$ cat src/rtl/instr_fetch_unit.sv
// Instruction fetch stage: 16x5 program memory, 4-bit PC, one instruction held per issue slot.
// One-cycle fetch latency with a bubble per instruction; control unit advances via PC_En.
module instr_fetch_unit #(
  parameter int PC_W    = 4,
  parameter int DEPTH   = 2 ** PC_W,
  parameter int INSTR_W = 5
) (
  input  logic               Clk,
  input  logic               Rst_N,
  input  logic               Load_En,
  input  logic [PC_W-1:0]    Load_Addr,
  input  logic [INSTR_W-1:0] Load_Data,
  input  logic               Run,
  input  logic               PC_En,
  input  logic               Branch_En,
  input  logic [PC_W-1:0]    Branch_Addr,
  output logic [1:0]         Opcode,
  output logic [2:0]         Reg_Addr,
  output logic [PC_W-1:0]    PC,
  output logic               Instr_Valid,
  output logic               Halted
);

  typedef enum logic [1:0] {
    IDLE  = 2'd0,
    FETCH = 2'd1,
    ISSUE = 2'd2,
    HALT  = 2'd3
  } state_t;

  state_t               state, state_nxt;
  logic [PC_W-1:0]      pc_q, pc_nxt;
  logic [INSTR_W-1:0]   ir_q, ir_nxt;
  logic                 valid_q, valid_nxt;
  logic                 halted_q, halted_nxt;
  logic                 mem_we;
  logic [INSTR_W-1:0]   mem [DEPTH];

  localparam logic [PC_W-1:0] LAST_PC = PC_W'(DEPTH - 1);

  // Program memory is deliberately left out of reset so a reset does not wipe the program.
  always_ff @(posedge Clk) begin
    if (mem_we) begin
      mem[Load_Addr] <= Load_Data;
    end
  end

  always_ff @(posedge Clk or negedge Rst_N) begin
    if (!Rst_N) begin
      state    <= IDLE;
      pc_q     <= '0;
      ir_q     <= '0;
      valid_q  <= 1'b0;
      halted_q <= 1'b0;
    end else begin
      state    <= state_nxt;
      pc_q     <= pc_nxt;
      ir_q     <= ir_nxt;
      valid_q  <= valid_nxt;
      halted_q <= halted_nxt;
    end
  end

  always_comb begin
    state_nxt  = state;
    pc_nxt     = pc_q;
    ir_nxt     = ir_q;
    valid_nxt  = valid_q;
    halted_nxt = halted_q;
    mem_we     = 1'b0;
    case (state)
      IDLE, HALT: begin
        // A load in the same cycle as Run takes priority and Run is dropped.
        if (Load_En) begin
          mem_we = 1'b1;
        end else if (Run) begin
          pc_nxt     = '0;
          halted_nxt = 1'b0;
          state_nxt  = FETCH;
        end
      end
      FETCH: begin
        ir_nxt    = mem[pc_q];
        valid_nxt = 1'b1;
        state_nxt = ISSUE;
      end
      ISSUE: begin
        if (PC_En) begin
          valid_nxt = 1'b0;
          if (Branch_En) begin
            pc_nxt    = Branch_Addr;
            state_nxt = FETCH;
          end else if (pc_q == LAST_PC) begin
            pc_nxt     = '0;
            halted_nxt = 1'b1;
            state_nxt  = HALT;
          end else begin
            pc_nxt    = pc_q + PC_W'(1);
            state_nxt = FETCH;
          end
        end
      end
      default: state_nxt = IDLE;
    endcase
  end

  assign Opcode      = ir_q[INSTR_W-1 -: 2];
  assign Reg_Addr    = ir_q[2:0];
  assign PC          = pc_q;
  assign Instr_Valid = valid_q;
  assign Halted      = halted_q;

endmodule

$ cat config.mk
export PLATFORM = asap7
export DESIGN_NAME = instr_fetch_unit
export DESIGN_NICKNAME = d
export VERILOG_FILES = /design/src/rtl/instr_fetch_unit.sv
export SDC_FILE = /design/constraint.sdc
export NUM_CORES = 1
export LEC_CHECK = 0
export BUFFER_PORTS_ARGS = -buffer_cell BUFx4_ASAP7_75t_R
export CAP_MARGIN = 20
export CORE_ASPECT_RATIO = 1.5
export CORE_MARGIN = 1
export CORE_UTILIZATION = 40
export CORNER = WC
export CTS_BUF_LIST = BUFx4_ASAP7_75t_R
export CTS_CLUSTER_SIZE = 20
export DETAILED_ROUTE_END_ITERATION = 10
export HOLD_SLACK_MARGIN = 12.0
export PLACE_DENSITY = 0.59
export RECOVER_POWER = 100
export SLEW_MARGIN = 5
export SYNTH_ARGS = -nofsm -noshare
export SYNTH_HDL_FRONTEND = slang
export SYNTH_SLANG_ARGS = --single-unit
$ cat constraint.sdc
# times in ps, capacitances in fF
create_clock -name Clk -period 430 [get_ports Clk]
set_clock_uncertainty 10 [all_clocks]
set_input_delay 107.5 -clock Clk [delete_from_list [all_inputs] [get_ports Clk]]
set_output_delay 107.5 -clock Clk [all_outputs]
set_load 5 [all_outputs]
==> results of run 1 <==
[placed cells by master, fill, tap and decap left out, types with 3 or more instances in the layout]
cell type	netlist	final
AO21x1	86	86
DFFHQNx1	80	80
AND2x2	53	53
NAND2x1	46	46
NOR2x1	46	46
OA21x2	42	42
BUFx4	0	36
BUFx2	18	24
INVx1	20	20
AOI22x1	16	16
DFFASRHQNx1	13	13
TIEHIx1	1	13
AND4x1	12	12
OR3x1	11	11
BUFx3	5	11
AND3x1	8	8
BUFx6f	6	6
AO32x1	5	5
OR4x1	4	4
AOI21x1	3	3
[per-stage QoR]
stage	std cells	setup slack, ps	utilization (%)	hold WS (ps)
4_1_cts	663	-1.625	46.10	20.31
2_1_floorplan	504	5.523	-	69.25
6_report	672	-3.860	46.62	25.14
3_5_place_dp	642	-30.81	44.62	75.01
5_1_grt	672	-14.35	46.62	19.85
3_3_place_gp	642	-21.56	44.62	74.12
[synthesized netlist by cell type]
master	n	share of area, %
AO21x1	86	12
DFFHQNx1	80	36
AND2x2	53	7.1
NAND2x1	46	6.2
NOR2x1	46	6.2
OA21x2	42	6.6
INVx1	20	1.3
BUFx2	18	2.0
AOI22x1	16	3.6
DFFASRHQNx1	13	7.6
AND4x1	12	1.9
OR3x1	11	1.5
AND3x1	8	1.1
BUFx6f	6	1.3
AO32x1	5	0.90
BUFx3	5	0.67
OR4x1	4	0.63
AOI21x1	3	0.54
BUFx4f	3	0.54
AND5x1	2	0.36
AO222x2	2	0.54
INVx2	2	0.18
AO22x1	1	0.20
INVx4	1	0.13
NAND3x1	1	0.25
NOR3x2	1	0.45
OA211x2	1	0.18
OAI21x1	1	0.18
TIEHIx1	1	0.067
XNOR2x2	1	0.25
XOR2x1	1	0.27
[area by class of cell]
class,instances,area (µm²),area share [%]
inverter,23,1.094,1.470
clock buffer,10,1.021,1.372
clock inverter,6,0.5978,0.8036
tap,114,3.324,4.469
sequential,93,28.26,37.99
tie,13,0.5686,0.7644
multi-input combinational,343,32.79,44.08
timing repair buffer,70,6.736,9.055
[critical path: stages (launching register included)]
cell and delay, ps:
DFFASRHQNx1 124, BUFx3 49, AND2x2 32, AO21x1 32, AO222x2 67, OR4x1 64
NAND3x1 25
[sequential cells by signal, indices dropped and copies added, names as in the netlist]
| register | cells |
|---|---|
| mem | 80 |
| ir_q | 5 |
| PC | 4 |
| state | 2 |
| Halted | 1 |
| Instr_Valid | 1 |
[power by group]
part	switching, µW	leakage, µW	internal [µW]
sequential	68.3	0.291	380
combinational	212	0.514	284
clock	72.6	0.0268	40.0
[per-layer routing]
layer  share of wire, %  routed length, µm  GRT usage, %  vias to the layer above
M4                  5.8                 77         1.651                       11
M7                    0                  0             0                        -
M5                  1.4                 18         1.823                        0
M1                    -                  -             -                     1779
M3                   52                689         16.04                      160
M2                   40                534         17.46                     2414
M6                    0                  0             0                        0
[worst paths after layout]
check | start | end | depth (start not counted)
min in group Clk | PC_En | PC[2]$_DFFE_PN0P_ | 2
min | Rst_N | PC[3]$_DFFE_PN0P_ | 2
max | PC[0]$_DFFE_PN0P_ | ir_q[4]$_DFFE_PN0P_ | 6
max reg2reg | PC[0]$_DFFE_PN0P_ | ir_q[4]$_DFFE_PN0P_ | 6
min reg2reg | Instr_Valid$_DFFE_PN0P_ | Instr_Valid$_DFFE_PN0P_ | 1
max in group asynchronous | Rst_N | ir_q[2]$_DFFE_PN0P_ | 2
[kinds of logic (layout without fill, tap and decap cells)]
family          Yosys count  count (layout)  share of synthesized area, %
compound gates          157             157                         24.24
other cells               1              13                       0.06714
buf+inv                  55             109                         6.222
xor+xnor                  2               2                        0.5148
flops                    93              93                         43.38
simple gates            184             184                         25.58
[repair_timing]
item | in CTS | in global routing
gates resized for setup | 21 | 11
setup buffers | 3 | 7
hold buffers | 1 | 0
pin swaps | 7 | 2
setup endpoints to repair | 23 | 43
endpoints found under the hold margin | 13 | 0
gates cloned | 1 | 2
==> flow_summary.json, run 1 <==
{
  "outcome": "finished, violations left",
  "violations": "setup timing",
  "drt-wirelength-per-cell_um": 1.963,
  "hold_class": "in2async",
  "grt_pass1_vias": 4053,
  "gp_congestion": 0.5404,
  "fp.dieW_um": 12.42,
  "io_buffers": 29,
  "p_total_uw": 1057,
  "synth_cell_types": 31,
  "worst_setup_path_end_kind": "flip-flop",
  "tightestPinTransition_ps": 144.0,
  "fin_nets": 572,
  "fillerInstances": 842,
  "clkLatencyLatePin_ps": 97,
  "first_pass_iters": 4,
  "areaGrowthSynthToFinish_pct": 14.19,
  "placed_cell_area_um2": 71.19,
  "path_class": "reg2reg",
  "numCtsBuffers": 9,
  "slew_violations": 0,
  "setup_slack_ps": -3.860,
  "p_leak_uw": 0.8320,
  "coreArea_um2": 159.6,
  "min_period_ps": 433.9,
  "reg2reg_slack_ps": -4,
  "routed_wl_um": 1319,
  "drive_gt1_share_pct": 33.87,
  "start_util_pct": 40.83,
  "seq_area_frac_synth_pct": 43.38,
  "hold_viol": 0,
  "rsz0062_at_grt": "yes",
  "grt_max_degree": 17,
  "clk_pin_slew_ps": 45,
  "period_share_pct": 100.9,
  "postRouteAntennaNets": 0,
  "diodes": 0,
  "postSynthCellCount": 492,
  "root_buffer": "BUFx4",
  "die-height_um": 17.63,
  "cts_tree": "done",
  "postLayoutCellArea_um2": 74.39,
  "syn_area_um2": 65.14,
  "timing.fmax_mhz": 2305,
  "avgSynthCellArea_um2": 0.1324,
  "dieArea_um2": 218.9,
  "io_pins": 30,
  "finalSetupViolations": 5,
  "clock_sinks": 93,
  "cp-start-kind": "flip-flop",
  "slew-limit-headroom_pct": 54.99,
  "powerDensity_mw_per_mm2": 14210,
  "drt-initial-drc-count": 68,
  "grt_overflow": 0,
  "crit_fanout": 5,
  "vias_per_cell": 6.494,
  "max-cap-violations": 0,
  "ys_warn_count": 1,
  "required_ps": 485,
  "cts.path.max_buffers": 2,
  "grt_usage_pct": 7.629,
  "remaining_drc_errors": 0,
  "htree_levels": 3,
  "finalSetupTns_ps": -5.857,
  "grt_pass1_wl_um": 2102,
  "cp.arrival_ps": 489,
  "vdd_ir_drop_max_v": 0.004751,
  "dpl.hpwl_um": 977.5,
  "rows": 57,
  "vias": 4364,
  "synth_seq_cells": 93
}
Power figures use the tool's default switching activity.
==> run 2: changes to the inputs <==
CELL_PAD_IN_SITES_DETAIL_PLACEMENT = 1   (was unset)
CELL_PAD_IN_SITES_GLOBAL_PLACEMENT = 2   (was unset)
CORE_UTILIZATION = 38   (was 40)
PLACE_DENSITY = 0.77   (was 0.59)
==> run 2 against run 1 <==
Against the previous run: the flow still finishes with violations (setup timing); design area is 1.7% higher; setup slack lost 1.8 ps; clock-buffer cell count shrank 1; clock power is essentially flat; non-clock buffer count increased by 3; critical path depth up 1; core utilization shrank 2.0 points; combinational power up 4.2%; total power increased by 1.9%; die area rose by 4.5%.
==> flow_summary.json, run 2 (same netlist as run 1, synthesis figures left out) <==
{
  "tightestPinTransition_ps": 152.3,
  "cts.path.max_buffers": 2,
  "routed_wl_um": 1426,
  "top_register": "mem",
  "hold_class": "in2async",
  "p_sw_share_pct": 33.55,
  "final_common_cell": "AO21x1",
  "switchingPower_uw": 361.3,
  "min_period_ps": 435.6,
  "vias_per_cell": 6.497,
  "io_pins": 30,
  "hold_slack_ps": 41.88,
  "period_share_pct": 101.3,
  "drt-initial-drc-count": 62,
  "required_ps": 492,
  "violations": "setup timing",
  "clkPwrFrac_pct": 10.2,
  "powerDensity_mw_per_mm2": 14230,
  "htree_levels": 3,
  "clock_sinks": 93,
  "rsz0062_at_grt": "yes",
  "fp.dieW_um": 12.69,
  "r2r-start": "PC[0]$_DFFE_PN0P_",
  "vias": 4405,
  "path_class": "reg2reg",
  "r2r_cells": 7,
  "start_util_pct": 38.44,
  "die-height_um": 18.04,
  "grt_pass1_wl_um": 2237,
  "p_comb_share_pct": 48.0,
  "setup_slack_ps": -5.619,
  "slew-limit-headroom_pct": 52.41,
  "gp_congestion": 0.5245,
  "cp.arrival_ps": 498,
  "remaining_drc_errors": 0,
  "drive_gt1_share_pct": 34.82,
  "crit_slowest_cell": "DFFASRHQNx1",
  "finalSetupTns_ps": -8.675,
  "dpl.hpwl_um": 1045,
  "timing.fmax_mhz": 2296,
  "first_pass_iters": 3,
  "grt_overflow": 0,
  "grt_usage_pct": 7.667,
  "drt-wirelength-per-cell_um": 2.103,
  "clkLatencyLatePin_ps": 99,
  "worst_setup_path_end_kind": "flip-flop",
  "p_total_uw": 1077,
  "coreArea_um2": 169.5,
  "diodes": 0,
  "largest_register_ffs": 80,
  "p_leak_uw": 0.8595,
  "cp.buffers_inverters": 2,
  "outcome": "finished, violations left",
  "max_stage_delay_ps": 105,
  "numCtsBuffers": 9,
  "grt_pass1_vias": 4296,
  "reg2reg_slack_ps": -6,
  "layout_common_cells": "86 x AO21x1, 80 x DFFHQNx1, 46 x NAND2x1, 46 x NOR2x1, 44 x AND2x2",
  "cts_tree": "done",
  "finalSetupViolations": 4,
  "rows": 59,
  "grt_max_degree": 17,
  "fin_nets": 575,
  "dieArea_um2": 228.9,
  "cp-start-kind": "flip-flop",
  "root_buffer": "BUFx4",
  "io_buffers": 29,
  "cp_top_family": "simple AND/OR/NAND/NOR gates",
  "startpoint": "PC[0]$_DFFE_PN0P_",
  "seq_power_share_pct": 41.8,
  "clk_pin_slew_ps": 48,
  "crit_fanout": 6,
  "hold_viol": 0,
  "slew_violations": 0,
  "areaGrowthSynthToFinish_pct": 16.16,
  "postRouteAntennaNets": 0,
  "max-cap-violations": 0,
  "crit_chain": "BUFx3 > BUFx12f > AND2x4 > AO21x1 > AO222x2 > OR4x1 > NAND3x1",
  "vdd_ir_drop_max_v": 0.004682,
  "rr_endpoint": "ir_q[4]$_DFFE_PN0P_",
  "intPower_uw": 714.7
}
run 2: final cells by class:
type                    count  area, µm²
clock buffers               9     0.9185
clock inverters             6     0.5978
well taps                 118      3.441
multi-input cells         343      33.36
tie cells                  13     0.5686
flip-flops and latches     93      28.26
inverters                  23      1.108
fillers                  1091      93.79
repair buffers             73      7.421
run 2: per-layer routing:
layer	vias to the layer above	share of wire (%)	routed length, µm	GRT usage, %
M5	0	1.3	19	1.707
M1	1785	-	-	-
M4	15	4.9	70	1.653
M6	0	0	0	0
M3	129	54	767	17.13
M7	-	0	0	0
M2	2476	40	568	16.39
run 2: what timing repair did:
action	in CTS	in global routing
resized for setup	18	26
setup buffers	6	4
hold buffers	1	1
hold endpoints to repair	13	1
endpoints found under the setup margin	18	43
pin swaps	3	19
cloned	0	1
run 2: worst max-delay path by stage:
stage	end	slack, ps	depth (start not counted)
after floorplan	mem[1][0]$_DFFE_PP_	6	7
after global placement	ir_q[0]$_DFFE_PN0P_	-6	7
after detailed placement	ir_q[1]$_DFFE_PN0P_	-10	7
after CTS	ir_q[4]$_DFFE_PN0P_	0.3	7
after global routing	mem[11][3]$_DFFE_PP_	-17	5
final	ir_q[4]$_DFFE_PN0P_	-6	7
run 2: tightest hold or removal path, stage by stage:
cell and delay, ps:
BUFx2 19, BUFx2 23, BUFx2 56
run 2: through the flow:
step,worst slack (ps),instance area (µm²),utilization (%),instances
3_3_place_gp,-6.088,71.69,42.30,650
6_report,-5.619,75.67,44.65,678
5_1_grt,-16.75,75.67,44.65,678
3_5_place_dp,-9.919,71.69,42.30,650
2_1_floorplan,5.523,65.67,-,504
4_1_cts,0.2741,74.27,43.83,672
run 2: power groups by stage:
stage	sequential, µW	clock (µW)	combinational (µW)
2_1_floorplan	446	0	417
3_3_place_gp	460	0	469
3_5_place_dp	461	0	475
4_1_cts	451	112	494
5_1_grt	457	117	541
6_report	451	110	517
==> run 3: changes to the inputs <==
CORE_UTILIZATION = 40   (was 38)
PLACE_DENSITY = 0.78   (was 0.77)
RECOVER_POWER = 50   (was 100)
clock period = 460 ps   (was 430 ps; I/O delays follow)
==> run 3 against run 2 <==
Against the previous run: the flow now finishes without violations; fmax is 3.8% lower; setup slack better by 13 ps; sequential share of layout area is 1.2 points higher; sequential cell count stayed put; register-to-register slack better by 13 ps; non-clock buffer count is 11 lower.
==> flow_summary.json, run 3 (same netlist as run 1, synthesis figures left out) <==
{
  "min_period_ps": 452.9,
  "grt_pass1_wl_um": 2201,
  "io_buffers": 29,
  "cp.arrival_ps": 506,
  "reg2reg_slack_ps": 7,
  "slew_violations": 0,
  "remaining_drc_errors": 0,
  "top_register": "mem",
  "areaGrowthSynthToFinish_pct": 12.42,
  "grt_usage_pct": 8.018,
  "period_share_pct": 98.45,
  "timing.fmax_mhz": 2208,
  "p_total_uw": 971.8,
  "required_ps": 513,
  "fin_nets": 564,
  "cts.path.max_buffers": 2,
  "vias": 4343,
  "crit_fanout": 9,
  "drt-wirelength-per-cell_um": 2.125,
  "m2Wirelength_um": 571,
  "io_pins": 30,
  "htree_levels": 3,
  "seq_area_um2": 28.26,
  "clk_pin_slew_ps": 44,
  "drt-initial-drc-count": 61,
  "wl_m4_um": 73,
  "outcome": "complete, no violations",
  "vdd_ir_drop_max_v": 0.004901,
  "clkLatencyLatePin_ps": 96,
  "layout_common_cells": "86 x AO21x1, 80 x DFFHQNx1, 52 x AND2x2",
  "multi_input_area_um2": 32.85,
  "diodes": 0,
  "slew-limit-headroom_pct": 56.40,
  "startpoint": "PC[0]$_DFFE_PN0P_",
  "routed_wl_um": 1411,
  "rows": 57,
  "finalSetupTns_ps": 0,
  "coreArea_um2": 159.6,
  "root_buffer": "BUFx4",
  "hold_class": "in2async",
  "r2r_cells": 7,
  "vias_per_cell": 6.541,
  "rr_endpoint": "ir_q[4]$_DFFE_PN0P_",
  "largest_register_ffs": 80,
  "fp.dieW_um": 12.42,
  "first_pass_iters": 3,
  "max-cap-violations": 0,
  "cts_tree": "done",
  "drive_gt1_share_pct": 32.91,
  "cp-start-kind": "flip-flop",
  "postRouteAntennaNets": 0,
  "powerDensity_mw_per_mm2": 13270,
  "tightestPinTransition_ps": 139.5,
  "grt_overflow": 0,
  "grt_max_degree": 33,
  "path_class": "reg2reg",
  "clock_sinks": 93,
  "gp_congestion": 0.5256,
  "p_leak_uw": 0.8021,
  "fillerInstances": 1018,
  "dpl.hpwl_um": 1029,
  "dieArea_um2": 218.9,
  "hold_viol": 0,
  "numCtsBuffers": 9,
  "r2r-start": "PC[0]$_DFFE_PN0P_",
  "grt_pass1_vias": 4355,
  "die-height_um": 17.63,
  "route.m3.wl_um": 751,
  "worst_setup_path_end_kind": "flip-flop",
  "finalSetupViolations": 0,
  "start_util_pct": 40.83,
  "final_common_cell": "AO21x1"
}
run 3: cell count changes in the layout (fill, tap and decap cells not counted), moves of 2 or more:
cell	delta
AND2x2	+8
AND2x4	-8
BUFx12f	-2
BUFx3	-4
BUFx4	+2
BUFx4f	-2
BUFx6f	-6
INVx2	+2
INVx6	-2
OR3x1	+3
OR3x2	-3
run 3: worst max-delay path by stage:
| stage | slack, ps | to | cells past startpoint |
|---|---|---|---|
| 3_5_place_dp | 8 | mem[3][1]$_DFFE_PP_ | 6 |
| 5_1_grt | -0.9 | ir_q[4]$_DFFE_PN0P_ | 7 |
| 4_1_cts | -2 | ir_q[4]$_DFFE_PN0P_ | 7 |
| 3_3_place_gp | 13 | mem[3][1]$_DFFE_PP_ | 6 |
| 2_1_floorplan | 28 | mem[1][0]$_DFFE_PP_ | 7 |
| 6_report | 7 | ir_q[4]$_DFFE_PN0P_ | 7 |
run 3: repair_timing:
| item | 4_1_cts | 5_1_grt |
|---|---|---|
| resized for setup | 4 | 1 |
| gates cloned | 0 | 1 |
| setup buffers | 3 | 3 |
| pin swaps | 0 | 2 |
| hold endpoints to repair | 13 | 0 |
| hold buffers | 1 | 0 |
| endpoints found under the setup margin | 1 | 1 |
run 3: where the power goes:
group	switching, µW	internal (µW)	leakage [µW]
clock network	64.2	32.5	0.0223
registers	66.2	355	0.291
logic	197	256	0.489
run 3: area by class of cell:
cell class	count	share of cell area [%]
tie cells	13	0.7764
well taps	114	4.539
repair buffers	62	7.804
multi-input cells	343	44.85
clock buffers	9	1.254
inverters	23	1.493
clock inverters	7	0.6968
flip-flops and latches	93	38.58
run 3: critical path, cell delays in order (launching register included):
cell         delay, ps
DFFASRHQNx1        111
BUFx3               47
BUFx12f             30
AND2x2              31
AO21x1              36
AO222x2             66
OR4x1               64
NAND3x1             26
run 3: through the flow:
step                instances  utilization, %  worst slack [ps]  hold slack (ps)  instance area, µm²
floorplan                 504               -             28.35            70.91               65.67
global placement          640           44.63             12.79            74.64               71.21
detailed placement        640           44.63             7.560            74.74               71.21
CTS                       660           45.80            -2.052            27.76               73.08
global route              664           45.90           -0.9454            27.41               73.24
finish                    664           45.90             7.139            29.39               73.24
run 3: metal layers:
metal	GRT usage (%)	part of all wire [%]	up-vias
M1	-	-	1763
M2	17.30	40	2445
M5	1.541	1.1	0
M6	0	0	0
M3	17.96	53	125
M4	1.781	5.2	10
M7	0	0	-
